File: src/rtl/srl16_fifo.sv
// -----------------------------------------------------------------------------
// srl16_fifo
//   Small synchronous FIFO built on WIDTH parallel 16-deep addressable shift
//   registers (one SRLC16E-style column per data bit). This module is the
//   control stage around those columns. It produces the shift enable and the
//   read address, and it presents the addressed word at the output.
//   New words always enter position 0. The oldest word sits at position cnt-1.
//
//   Default build: first-word fall-through, depth 16, and 1-edge latency from
//   write to EMPTY=0. DOUT is read combinationally from the shift registers.
//
//   Optional build macro SRL16_FIFO_OREG_EN adds a registered output stage
//   with its own valid bit. This gives depth 17 and 2-edge first-word latency.
//
// Parameters
//   WIDTH     data width in bits
//   AF_LEVEL  ALMOST_FULL asserts when LEVEL >= AF_LEVEL (1..16)
//
// Ports
//   CLK          clock, rising edge
//   RST_N        asynchronous active-low reset
//   WR_EN, DIN   write request and data
//   FULL         write would be dropped
//   ALMOST_FULL  LEVEL >= AF_LEVEL
//   RD_EN        read request / acknowledge of DOUT
//   DOUT         head-of-FIFO data, valid while EMPTY=0
//   EMPTY        no data at DOUT
//   LEVEL        words held
// -----------------------------------------------------------------------------
module srl16_fifo #(
  parameter int WIDTH    = 8,
  parameter int AF_LEVEL = 12
) (
  input  logic             CLK,
  input  logic             RST_N,
  input  logic             WR_EN,
  input  logic [WIDTH-1:0] DIN,
  output logic             FULL,
  output logic             ALMOST_FULL,
  input  logic             RD_EN,
  output logic [WIDTH-1:0] DOUT,
  output logic             EMPTY,
  output logic [4:0]       LEVEL
);

  logic [WIDTH-1:0] srl [16];   // srl[0] is the newest word
  logic [4:0]       cnt;        // words held in the shift registers, 0..16
  logic [4:0]       cnt_next;
  logic [3:0]       rd_addr;
  logic [WIDTH-1:0] srl_q;
  logic             wr_acc;
  logic             rd_acc;
  logic             srl_pop;    // a word leaves the shift registers this edge

  assign FULL    = (cnt == 5'd16);
  assign wr_acc  = WR_EN & ~FULL;
  assign rd_acc  = RD_EN & ~EMPTY;
  // When cnt is 0 the address wraps to 15. That is harmless because the word
  // read there is never used.
  assign rd_addr = 4'(cnt - 5'd1);
  assign srl_q   = srl[rd_addr];

  // NOTE: the storage has no reset. A reset only clears the counter, so any
  // stale words become unreachable. Keeping the reset off the storage lets it
  // map onto reset-less shift-register primitives.
  always_ff @(posedge CLK) begin
    if (wr_acc) begin
      srl[0] <= DIN;
      for (int i = 1; i < 16; i++) begin
        srl[i] <= srl[i-1];
      end
    end
  end

`ifdef SRL16_FIFO_OREG_EN
  logic [WIDTH-1:0] oreg;
  logic             oreg_v;

  // The output register pulls the oldest stored word whenever it is empty or
  // is being drained. This pull is the storage read for the counter.
  assign srl_pop = (cnt != 5'd0) && (!oreg_v || rd_acc);

  always_ff @(posedge CLK or negedge RST_N) begin
    if (!RST_N) begin
      oreg_v <= 1'b0;
    end else if (srl_pop) begin
      oreg_v <= 1'b1;
    end else if (rd_acc) begin
      oreg_v <= 1'b0;
    end
  end

  // The data half of the output register is not reset. Its validity is
  // carried by oreg_v alone.
  always_ff @(posedge CLK) begin
    if (srl_pop) begin
      oreg <= srl_q;
    end
  end

  assign DOUT  = oreg;
  assign EMPTY = ~oreg_v;
  assign LEVEL = cnt + {4'd0, oreg_v};
`else
  assign srl_pop = rd_acc;
  assign DOUT    = srl_q;
  assign EMPTY   = (cnt == 5'd0);
  assign LEVEL   = cnt;
`endif

  assign ALMOST_FULL = (LEVEL >= 5'(AF_LEVEL));

  // A push and a pop on the same edge leave the address unchanged. The shift
  // moves the next-oldest word into that slot.
  // NOTE: default the output first so that every path assigns it and no latch
  // is inferred.
  always_comb begin
    cnt_next = cnt;
    if (wr_acc && !srl_pop) begin
      cnt_next = cnt + 5'd1;
    end else if (!wr_acc && srl_pop) begin
      cnt_next = cnt - 5'd1;
    end
  end

  // NOTE: sequential state uses non-blocking assignments, so every flop
  // samples the values from before the edge.
  always_ff @(posedge CLK or negedge RST_N) begin
    if (!RST_N) begin
      cnt <= 5'd0;
    end else begin
      cnt <= cnt_next;
    end
  end

endmodule

File: config.mk
export PLATFORM = asap7
export DESIGN_NAME = srl16_fifo
export DESIGN_NICKNAME = d
export VERILOG_FILES = /design/src/rtl/srl16_fifo.sv
export SDC_FILE = /design/constraint.sdc
export NUM_CORES = 1
export LEC_CHECK = 0
export BUFFER_PORTS_ARGS = -buffer_cell BUFx3_ASAP7_75t_R
export CORE_ASPECT_RATIO = 0.6
export CORE_MARGIN = 1
export CORE_UTILIZATION = 39
export CORNER = BC
export CTS_BUF_LIST = BUFx16f_ASAP7_75t_R
export DETAILED_ROUTE_END_ITERATION = 8
export GPL_TIMING_DRIVEN = 0
export PLACE_DENSITY = 0.61
export RECOVER_POWER = 50
export SLEW_MARGIN = 40
export SYNTH_ARGS = -nofsm -noshare
export SYNTH_HDL_FRONTEND = slang
export SYNTH_SLANG_ARGS = --single-unit
export TNS_END_PERCENT = 20
File: constraint.sdc
# times in ps, capacitances in fF
create_clock -name CLK -period 210 [get_ports CLK]
set_input_delay 31.5 -clock CLK [delete_from_list [all_inputs] [get_ports CLK]]
set_output_delay 31.5 -clock CLK [all_outputs]
set_load 2 [all_outputs]
# Yosys cells after proc, flatten, opt, wreduce, memory -nomap -nowiden
# Memory sizes are Yosys's and may differ from the RTL's.
# Cells that the tools add are included.
[classes]
add_sub_neg = 2
magnitude_cmp = 1
eq_ne = 1
n_mux = 4
bitwise = 4
n_reduce_logical = 6
[op_table]
columns = ["operator", "n"]
rows = [
  ["5-bit two-way mux", 2],
  ["5-bit by 1-bit adder with 5-bit output, second input constant", 1],
  ["5-bit equality test, second input constant", 1],
  ["5-bit by 4-bit greater-or-equal comparator with 1-bit output, second input constant", 1],
  ["5-bit zero test", 1],
  ["5-bit by 1-bit subtractor with 5-bit output, second input constant", 1],
  ["1-bit bitwise AND", 2],
  ["1-bit logical AND", 2],
  ["1-bit zero test", 2],
  ["1-bit two-way mux", 2],
  ["1-bit inverter", 2],
  ["2-bit nonzero test", 1],
]
[totals]
ff_bits = 5
ramBits = 128
inputBits = 12
out_inout_bits = 16
elab_cells = 20
mem_count = 1
[memory_table]
columns = ["name", "words", "word_bits", "read_ports", "rd_clocked_by_memory_dff", "wr", "line", "text"]
rows = [
  ["srl", 16, 8, 16, 0, 16, "46", "logic [WIDTH-1:0] srl [16];"],
]

# Logic depth before layout (Yosys ltp)
# Gate-level depths: netlist (run 1).
[logic_depth]
word_depth = 7
depth_mapped = 8

# Least setup slack after synthesis (run 1)
# No wires, ideal clock.
[synth_timing]
path_type = "register -> output"
startpoint = "register cnt[1] (netlist: LEVEL[1])"
endpoint = "output DOUT[1]"
t_arrival_ps = 187.8
setup_slack_ps = -9.3
stages_incl_launch_ff = 8
n_path_buf = 3
path_cell_list = "DFFASRHQNx1 -> BUFx3 -> BUFx2 -> AOI21x1 -> BUFx2 -> OA222x2 -> AOI211x1 -> AO221x1"
[synth_via]
elab_chain_len = 2
[synth_lines]
columns = ["item", "line", "text"]
rows = [
  ["start: declaration", "47", "logic [4:0] cnt;"],
  ["start signal: assignment", "132", "cnt <= cnt_next;"],
  ["5-bit by 1-bit subtractor with 5-bit output", "-", ""],
  ["memory read 16 x 8 bit", "-", ""],
  ["end: declaration", "41", "output logic [WIDTH-1:0] DOUT,"],
]
# No other way between the ends.

# Worst setup path in the final report (run 1)
[layout_timing]
startpoint = "register cnt[1] (netlist: LEVEL[1])"
endpoint = "output DOUT[4]"
# The elaborated chain is that of the path after synthesis.

==> results of run 1 <==
==> registers in the layout, indices dropped and copies added, names as in the netlist <==
register  flops
LEVEL         5
srl         128
==> where the power goes <==
part / switching (W) / internal [W]
combinational: 0.00117 / 0.00134
sequential: 0.000348 / 0.00154
clock: 0.000458 / 0.000803
total: 0.00198 / 0.00368
==> metal layers <==
metal  global-route usage (%)  wire length [um]  vias up
M1                          -                 -     2388
M2                       25.2              1080     3648
M3                       14.3               931      426
M4                       2.93               269       34
M5                       1.79                30        0
M6                          0                 0        0
M7                          0                 0        -
==> logic make-up (layout without fill, tap and decap cells) <==
logic type | Yosys count | count (layout) | share of synthesized area (%)
compound gates | 232 | 232 | 30.0
xor+xnor | 6 | 6 | 1.05
buf+inv | 58 | 151 | 5.57
flops | 133 | 133 | 42.8
other cells | 1 | 5 | 0.0477
simple gates | 210 | 211 | 20.5
==> area by class of cell <==
type	count	area, um2	area share [%]
tap	86	2.51	2.25
sequential	133	39.2	35.2
clock inverter	12	0.802	0.720
buffer	49	7.36	6.61
multi-input combinational	449	48.7	43.7
clock buffer	18	5.77	5.18
inverter	9	0.394	0.353
timing repair buffer	63	6.43	5.77
tie	5	0.219	0.196
==> worst min-delay path: stages <==
cell	delay, ps
BUFx2	10
BUFx2	12
BUFx2	17
==> placed cells by master (no fill, tap or decap), types with 8 or more instances in the layout <==
| master | count |
|---|---|
| AND2x2 | 135 |
| DFFHQNx1 | 128 |
| AOI21x1 | 122 |
| AO21x1 | 47 |
| BUFx3 | 46 |
| BUFx6f | 27 |
| AND2x4 | 21 |
| BUFx16f | 18 |
| BUFx2 | 17 |
| OA22x2 | 14 |
| BUFx12f | 14 |
| NOR2x1 | 14 |
| OR3x1 | 13 |
| OA222x2 | 13 |
| INVx1 | 9 |
| OA211x2 | 8 |
==> per-stage QoR <==
stage               TNS (ps)  cell area, um2
detailed placement      -331            96.7
global placement        -323            96.7
CTS                     -599             105
global route           -2885             111
floorplan              -2.51            91.9
finish                 -2234             111
==> worst paths after layout <==
kind,start,end,slack (ps),cells past startpoint
worst max register to register,LEVEL[1],srl[11][1],-23,10
worst min-delay path,RST_N,LEVEL[0],4,3
min in group CLK,DIN[6],srl[0][6],8,3
worst min register to register,srl[15][7],srl[15][7],37,1
max in group asynchronous,RST_N,LEVEL[4],192,3
worst max-delay path,LEVEL[1],DOUT[4],-77,8
==> synthesized netlist by cell type <==
master and number:
DFFHQNx1 128, AND4x1 2, BUFx4f 5, OAI21x1 5
OR2x2 4, OR3x1 14, BUFx3 5, OA222x2 13
AND3x1 7, OA22x2 14, NAND2x1 7, BUFx2 29
AOI211x1 6, NOR2x1 14, BUFx12f 1, AO21x1 47
BUFx6f 9, AND3x4 2, OA211x2 8, TIEHIx1 1
AO211x2 1, AOI21x1 122, OA21x2 7, OAI22x1 2
OR4x1 2, OA33x2 1, XNOR2x2 6, AO221x1 5
AOI22x1 1, AND2x2 156, NOR2x2 1, NOR3x1 1
DFFASRHQNx1 5, INVx1 9
==> repair_timing <==
item                                    CTS  global route
gates resized for setup                  27            84
hold buffers                              9             0
setup buffers                             4            11
gates cloned                              0            13
pin swaps                                 5             5
endpoints found under the hold margin    12             0
endpoints found under the setup margin   11           116
==> impl_metrics.json, run 1 <==
{
  "status": "complete, but fails checks",
  "violations": "negative setup slack",
  "dpl.cell_count": 757,
  "critical_path_peak_fanout": 8,
  "first_pass_iters": 4,
  "finalPower_w": 0.00566,
  "end_kind": "output port",
  "synthToLayoutAreaGrowth_pct": 21.7,
  "power_density_nw_per_um2": 50700,
  "synth_area_per_cell_um2": 0.143,
  "gp_congestion": 0.586,
  "slew_headroom_pct": 85.2,
  "numClockSinks": 133,
  "ir_drop_uv": 17700,
  "fp.dieW_um": 21.8,
  "clock_skew_ps": 5.53,
  "synth_seq_cells": 133,
  "slowest_delay_ps": 51,
  "synth_top_cell_area_share_pct": 40.7,
  "maxSlewViolCount": 0,
  "grt_overflow_total": 0,
  "cp_top_family": "compound AO/OA/AOI/OAI gates",
  "max-cap-violations": 0,
  "grt_usage_pct": 8.96,
  "drive_gt1_share_pct": 48.6,
  "synth_seq_area_share_pct": 42.8,
  "clockBufferDepth": 2,
  "vias": 6496,
  "rsz0062_at_grt": "true",
  "ys_top_cells_by_area": "DFFHQNx1, AOI21x1, AND2x2",
  "criticalPathCategory": "flip-flop to output port",
  "hold_viol_final": 0,
  "initial_core_util_pct": 40.0,
  "route.detailed.drc": 0,
  "antenna_cells": 0,
  "io_pins": 28,
  "path_common_cell": "BUFx6f",
  "row_count": 43,
  "p_leak_nw": 75.2,
  "hp-class": "input pin to asynchronous set/reset pin",
  "worstPathRequired_ps": 179,
  "final_core_util_pct": 48.7,
  "yosys.area.top_type": "DFFHQNx1",
  "ys_types": 34,
  "cts-buffers-inserted": 17,
  "viasPerCell": 7.88,
  "grt_pass1_wl_um": 3270,
  "layout_setup_ws_ps": -77.0,
  "fin_crit_ps": 287,
  "netlist_instances": 640,
  "worst-path-buf-inv": 4,
  "routed_wl_um": 2310,
  "yosysWarnings": 1,
  "portBuffers": 27,
  "drtIter0Drc": 181,
  "synth_area_um2": 91.6,
  "worst_pin_slew_ps": 47.5,
  "final_net_count": 739,
  "dpl.hpwl_um": 1590,
  "die-area_um2": 302,
  "cp_cell_sequence": "BUFx6f > BUFx12f > AOI21x1 > BUFx6f > OA222x2 > AOI211x1 > AO221x1 > BUFx3",
  "clock.fmax_mhz": 3480,
  "design.core.area_um2": 229,
  "setup_viol": 138,
  "clk_latency_ps": 48,
  "fill_cells": 1083,
  "worstPathArrival_ps": 256,
  "clockRootBuffer": "BUFx16f",
  "cts_tree": "built",
  "worst_hold_slack_ps": 3.59,
  "instances_no_fill": 824,
  "die_y_um": 13.9,
  "startpoint_type": "flip-flop",
  "grt_pass1_vias": 5596,
  "worst_path_max_delay_cell": "DFFASRHQNx1",
  "postRouteAntennaNets": 0,
  "dp_slack_ps": -45.0,
  "grt_max_degree": 17,
  "clk_pin_slew_ps": 8,
  "htreeDepth": 4,
  "wl_per_cell_um": 2.81,
  "period_share_pct": 137
}
(Power assumes the default switching activity.)
==> run 2: changes to the inputs <==
- SKIP_LAST_GASP: unset -> 1
==> run 2 against run 1 <==
  * The flow still finishes with violations (negative setup slack)
  * Largest cell class unchanged
  * Die area is the same
  * Setup slack worse by 0.84 ps
  * Core utilization down 0.63 points
  * Total power down 0.39%
  * Via count up 1.6%
  * Largest power group unchanged
  * First-iteration DRC count increased by 18%
  * Cell count did not move
  * Sequential power about the same
  * Sequential share of layout area rose by 0.46 points
  * Sequential cell count did not move
==> impl_metrics.json, run 2 (synthesized netlist as in run 1, its figures left out) <==
{
  "dp_slack_ps": -45.0,
  "routed_wl_um": 2300,
  "final_net_count": 739,
  "die_y_um": 13.9,
  "grt_pass1_vias": 5596,
  "combPwrFrac_pct": 44.1,
  "grt_max_degree": 17,
  "first_pass_iters": 4,
  "numClockSinks": 133,
  "dpl.cell_count": 757,
  "io_pins": 28,
  "largest_reg_flops": 128,
  "drive_gt1_share_pct": 48.5,
  "violations": "negative setup slack",
  "power_density_nw_per_um2": 51200,
  "postRouteAntennaNets": 0,
  "fin_crit_ps": 288,
  "design.core.area_um2": 229,
  "dpl.hpwl_um": 1590,
  "worst_pin_slew_ps": 48.5,
  "slew_headroom_pct": 84.8,
  "clock.fmax_mhz": 3470,
  "route.detailed.drc": 0,
  "fill_cells": 1094,
  "p_int_w": 0.00366,
  "maxSlewViolCount": 0,
  "portBuffers": 27,
  "criticalPathCategory": "flip-flop to output port",
  "hold_viol_final": 0,
  "clockBufferDepth": 2,
  "critical_path_peak_fanout": 8,
  "period_share_pct": 137,
  "switchingPower_w": 0.00197,
  "initial_core_util_pct": 40.0,
  "power_frac_clock_pct": 22.4,
  "worst_path_max_delay_cell": "DFFASRHQNx1",
  "regMostFlops": "srl",
  "cp_cell_sequence": "BUFx6f > BUFx12f > AOI21x1 > BUFx6f > OA222x2 > AOI211x1 > AO221x1 > BUFx3",
  "htreeDepth": 4,
  "ir_drop_uv": 17700,
  "worstPathArrival_ps": 256,
  "setup_viol": 140,
  "clk_latency_ps": 47,
  "status": "complete, but fails checks",
  "p_seq_share_pct": 33.4,
  "max-cap-violations": 0,
  "layout_setup_ws_ps": -77.8,
  "viasPerCell": 8.01,
  "instances_no_fill": 824,
  "vias": 6599,
  "synthToLayoutAreaGrowth_pct": 20.1,
  "p_leak_nw": 73.4,
  "hp-class": "input pin to asynchronous set/reset pin",
  "die-area_um2": 302,
  "end_kind": "output port",
  "layout_common_cells": "AND2x2, DFFHQNx1, AOI21x1",
  "clk_pin_slew_ps": 8,
  "grt_pass1_wl_um": 3270,
  "worstPathRequired_ps": 179,
  "fp.dieW_um": 21.8,
  "grt_usage_pct": 8.96,
  "clock_skew_ps": 5.50,
  "antenna_cells": 0,
  "cts-buffers-inserted": 17,
  "gp_congestion": 0.586,
  "r2r_setup_slack_ps": -27,
  "finalPower_w": 0.00563,
  "row_count": 43,
  "clockRootBuffer": "BUFx16f",
  "drtIter0Drc": 213,
  "final_core_util_pct": 48.1,
  "path_common_cell": "BUFx6f",
  "startpoint_type": "flip-flop",
  "cts_tree": "built",
  "final_common_cell": "AND2x2",
  "slowest_delay_ps": 52,
  "grt_overflow_total": 0,
  "wl_per_cell_um": 2.80,
  "rsz0062_at_grt": "true",
  "swShare_pct": 35.0
}
run 2: area by class of cell:
class | count | area, um2 | area share (%)
buffer | 49 | 6.63 | 6.03
inverter | 9 | 0.394 | 0.358
sequential | 133 | 39.2 | 35.7
tap | 86 | 2.51 | 2.28
clock buffer | 18 | 5.77 | 5.25
multi-input combinational | 449 | 48.2 | 43.8
tie | 5 | 0.219 | 0.199
clock inverter | 12 | 0.802 | 0.729
timing repair buffer | 63 | 6.30 | 5.73
run 2: layer usage:
layer  wire (um)  global-route usage [%]  vias up  part of all wire [%]
M4           261                    2.93       42                    11
M6             0                       0        0                     0
M1             -                       -     2388                     -
M3           914                    14.3      467                    40
M5            35                    1.79        0                   1.5
M7             0                       0        -                     0
M2          1090                    25.2     3702                    47
run 2: critical path, delay by kind of cell (launching register included):
kind | cells | cell delay (ps)
DFF | 1 | 52
buffers and inverters | 4 | 71
AOI/OAI and AO/OA | 4 | 80
run 2: worst paths after layout:
check,startpoint,to,cells after the start
hold / removal,RST_N,LEVEL[0],3
hold reg to reg,srl[15][7],srl[15][7],1
max in group asynchronous,RST_N,LEVEL[3],3
setup / recovery,LEVEL[1],DOUT[4],8
min in group CLK,DIN[6],srl[0][6],3
setup reg to reg,LEVEL[1],srl[14][5],9
run 2: timing repair:
item,in CTS,in global routing
gates cloned,0,13
setup buffers,4,11
gates resized for setup,24,42
hold buffers,9,0
endpoints found under the setup margin,11,115
endpoints found under the hold margin,12,0
pin swaps,2,7
run 2: stage by stage:
step / hold WS [ps] / TNS (ps) / instance area [um2]
after global routing: 2.74 / -3583 / 110
after CTS: 0.795 / -607 / 105
after detailed placement: 28.0 / -331 / 96.7
after floorplan: 14.6 / -2.51 / 91.9
after global placement: 27.1 / -323 / 96.7
final: 3.36 / -3141 / 110
run 2: power by group through the flow:
stage / sequential (W) / combinational (W) / clock [W]
6_report: 0.00188 / 0.00249 / 0.00126
3_5_place_dp: 0.00190 / 0.00224 / 0
2_1_floorplan: 0.00184 / 0.00178 / 0
3_3_place_gp: 0.00190 / 0.00222 / 0
4_1_cts: 0.00188 / 0.00235 / 0.00127
5_1_grt: 0.00190 / 0.00257 / 0.00130
==> run 3: changes to the inputs <==
- PLACE_DENSITY: 0.61 -> 0.59
- clock period: 210 -> 345 ps (I/O delays scaled with it)
==> run 3 against run 2 <==
  * Non-clock buffer count shrank 34
  * First-iteration DRC count shrank 56%
  * Design area shrank 6.0%
  * Via count shrank 5.7%
  * Sequential share of layout area grew 2.3 points
  * Sequential cell count is the same
  * Clock power shrank 35%
  * Total power shrank 41%
  * Critical path type unchanged
  * Cell count shrank 4.0%
  * Count of clock-buffer cells in the layout grew 2
  * Combinational power shrank 45%
  * Clock skew shrank 0.46 ps
  * The flow now finishes without violations
==> impl_metrics.json, run 3 (synthesized netlist as in run 1, its figures left out) <==
{
  "final_common_cell": "AND2x2",
  "fp.dieW_um": 21.8,
  "slew_headroom_pct": 79.5,
  "power_frac_clock_pct": 24.6,
  "reg2reg_to": "srl[5][1]",
  "combPwrFrac_pct": 40.9,
  "worst_path_max_delay_cell": "DFFASRHQNx1",
  "routed_wl_um": 2180,
  "critical_path_peak_fanout": 10,
  "fin_crit_ps": 336,
  "design.core.area_um2": 229,
  "numClockSinks": 133,
  "gp_congestion": 0.585,
  "p_int_w": 0.00216,
  "vias": 6220,
  "clk_latency_ps": 47,
  "slowest_delay_ps": 49,
  "initial_core_util_pct": 40.0,
  "portBuffers": 27,
  "p_seq_share_pct": 34.4,
  "clock_skew_ps": 5.04,
  "die_y_um": 13.9,
  "route.detailed.drc": 0,
  "period_share_pct": 97.4,
  "layout_common_cells": "AND2x2, DFFHQNx1, AOI21x1",
  "clockRootBuffer": "BUFx16f",
  "criticalPathCategory": "flip-flop to output port",
  "viasPerCell": 7.86,
  "cp_cell_sequence": "BUFx3 > BUFx2 > AOI21x1 > BUFx2 > OA222x2 > AOI211x1 > AO221x1 > BUFx3",
  "grt_pass1_vias": 5568,
  "end_kind": "output port",
  "max-cap-violations": 0,
  "clockBufferDepth": 2,
  "antenna_cells": 0,
  "tns_ps": 0,
  "worst_pin_slew_ps": 65.5,
  "rsz0062_at_grt": "false",
  "worstPathRequired_ps": 293,
  "p_leak_nw": 66.6,
  "first_pass_iters": 4,
  "clock.fmax_mhz": 2980,
  "final_net_count": 704,
  "synthToLayoutAreaGrowth_pct": 12.8,
  "ir_drop_uv": 11300,
  "startpoint_type": "flip-flop",
  "crit_start": "LEVEL[1]",
  "largest_reg_flops": 128,
  "setup_viol": 0,
  "layout_setup_ws_ps": 9.01,
  "hp-class": "input pin to asynchronous set/reset pin",
  "regMostFlops": "srl",
  "row_count": 43,
  "grt_overflow_total": 0,
  "hold_viol_final": 0,
  "worstPathArrival_ps": 284,
  "grt_usage_pct": 8.95,
  "placed_cell_area_um2": 96.7,
  "status": "completed",
  "dp_slack_ps": 58.7,
  "swShare_pct": 34.8,
  "switchingPower_w": 0.00115,
  "drive_gt1_share_pct": 45.0,
  "dpl.hpwl_um": 1620,
  "postRouteAntennaNets": 0,
  "cts_tree": "built",
  "htreeDepth": 4,
  "r2r_start": "LEVEL[1]",
  "r2r_setup_slack_ps": 73,
  "io_pins": 28,
  "cts-buffers-inserted": 17,
  "maxSlewViolCount": 0,
  "power_density_nw_per_um2": 32000,
  "grt_pass1_wl_um": 3270,
  "design_area_um2": 103,
  "wl_per_cell_um": 2.76,
  "reg2reg_depth": 8,
  "critPathCapture": "DOUT[1]",
  "finalPower_w": 0.00331,
  "grt_max_degree": 17,
  "drtIter0Drc": 94,
  "die-area_um2": 302,
  "clk_pin_slew_ps": 9
}
==> run 3: routing by layer <==
layer	track usage (%)	wire length (um)	vias to the layer above
M5	1.68	29	2
M2	24.0	1020	3479
M3	14.3	860	390
M6	0	1	0
M7	0	0	-
M1	-	-	2319
M4	4.09	275	30
==> run 3: timing repair <==
| action | in CTS | in global routing |
|---|---|---|
| setup endpoints to repair | 0 | 1 |
| gates resized for setup | 0 | 0 |
| hold buffers | 1 | 0 |
| endpoints found under the hold margin | 5 | 0 |
| setup buffers | 0 | 1 |
==> run 3: cell type report <==
class	count	area, um2
Fill cell	1102	125
Multi-Input combinational cell	448	46.9
Inverter	9	0.394
Clock buffer	20	6.42
Tie cell	5	0.219
Tap cell	86	2.51
Buffer	49	4.55
Timing Repair Buffer	29	2.45
Clock inverter	12	0.671
Sequential cell	133	39.2
==> run 3: power by group through the flow <==
stage | clock network, W | registers [W] | logic, W
detailed placement | 0 | 0.00116 | 0.00136
global placement | 0 | 0.00115 | 0.00135
CTS | 0.000821 | 0.00114 | 0.00136
floorplan | 0 | 0.00112 | 0.00108
finish | 0.000815 | 0.00114 | 0.00136
global route | 0.000840 | 0.00115 | 0.00141
==> run 3: critical path: cells and delay by family (launching register included) <==
kind                   cells  cell delay, ps
buffers and inverters      4              98
AO/OA/AOI/OAI              4              85
flip-flops                 1              49
==> run 3: how the worst min path moves through the flow <==
stage,start,cells after the start,endpoint,slack [ps]
after floorplan,srl[15][0],1,srl[15][0],34
after global placement,srl[15][0],1,srl[15][0],35
after detailed placement,srl[15][7],1,srl[15][7],36
after CTS,RST_N,2,LEVEL[4],9
after global routing,RST_N,2,LEVEL[4],11
final,RST_N,2,LEVEL[4],13
==> run 3: metrics by stage <==
stage,std cells,util [%],hold slack (ps)
floorplan,644,-,34.3
global placement,757,42.2,35.1
detailed placement,757,42.2,35.7
CTS,790,45.4,9.04
global route,791,45.2,11.3
finish,791,45.2,13.0
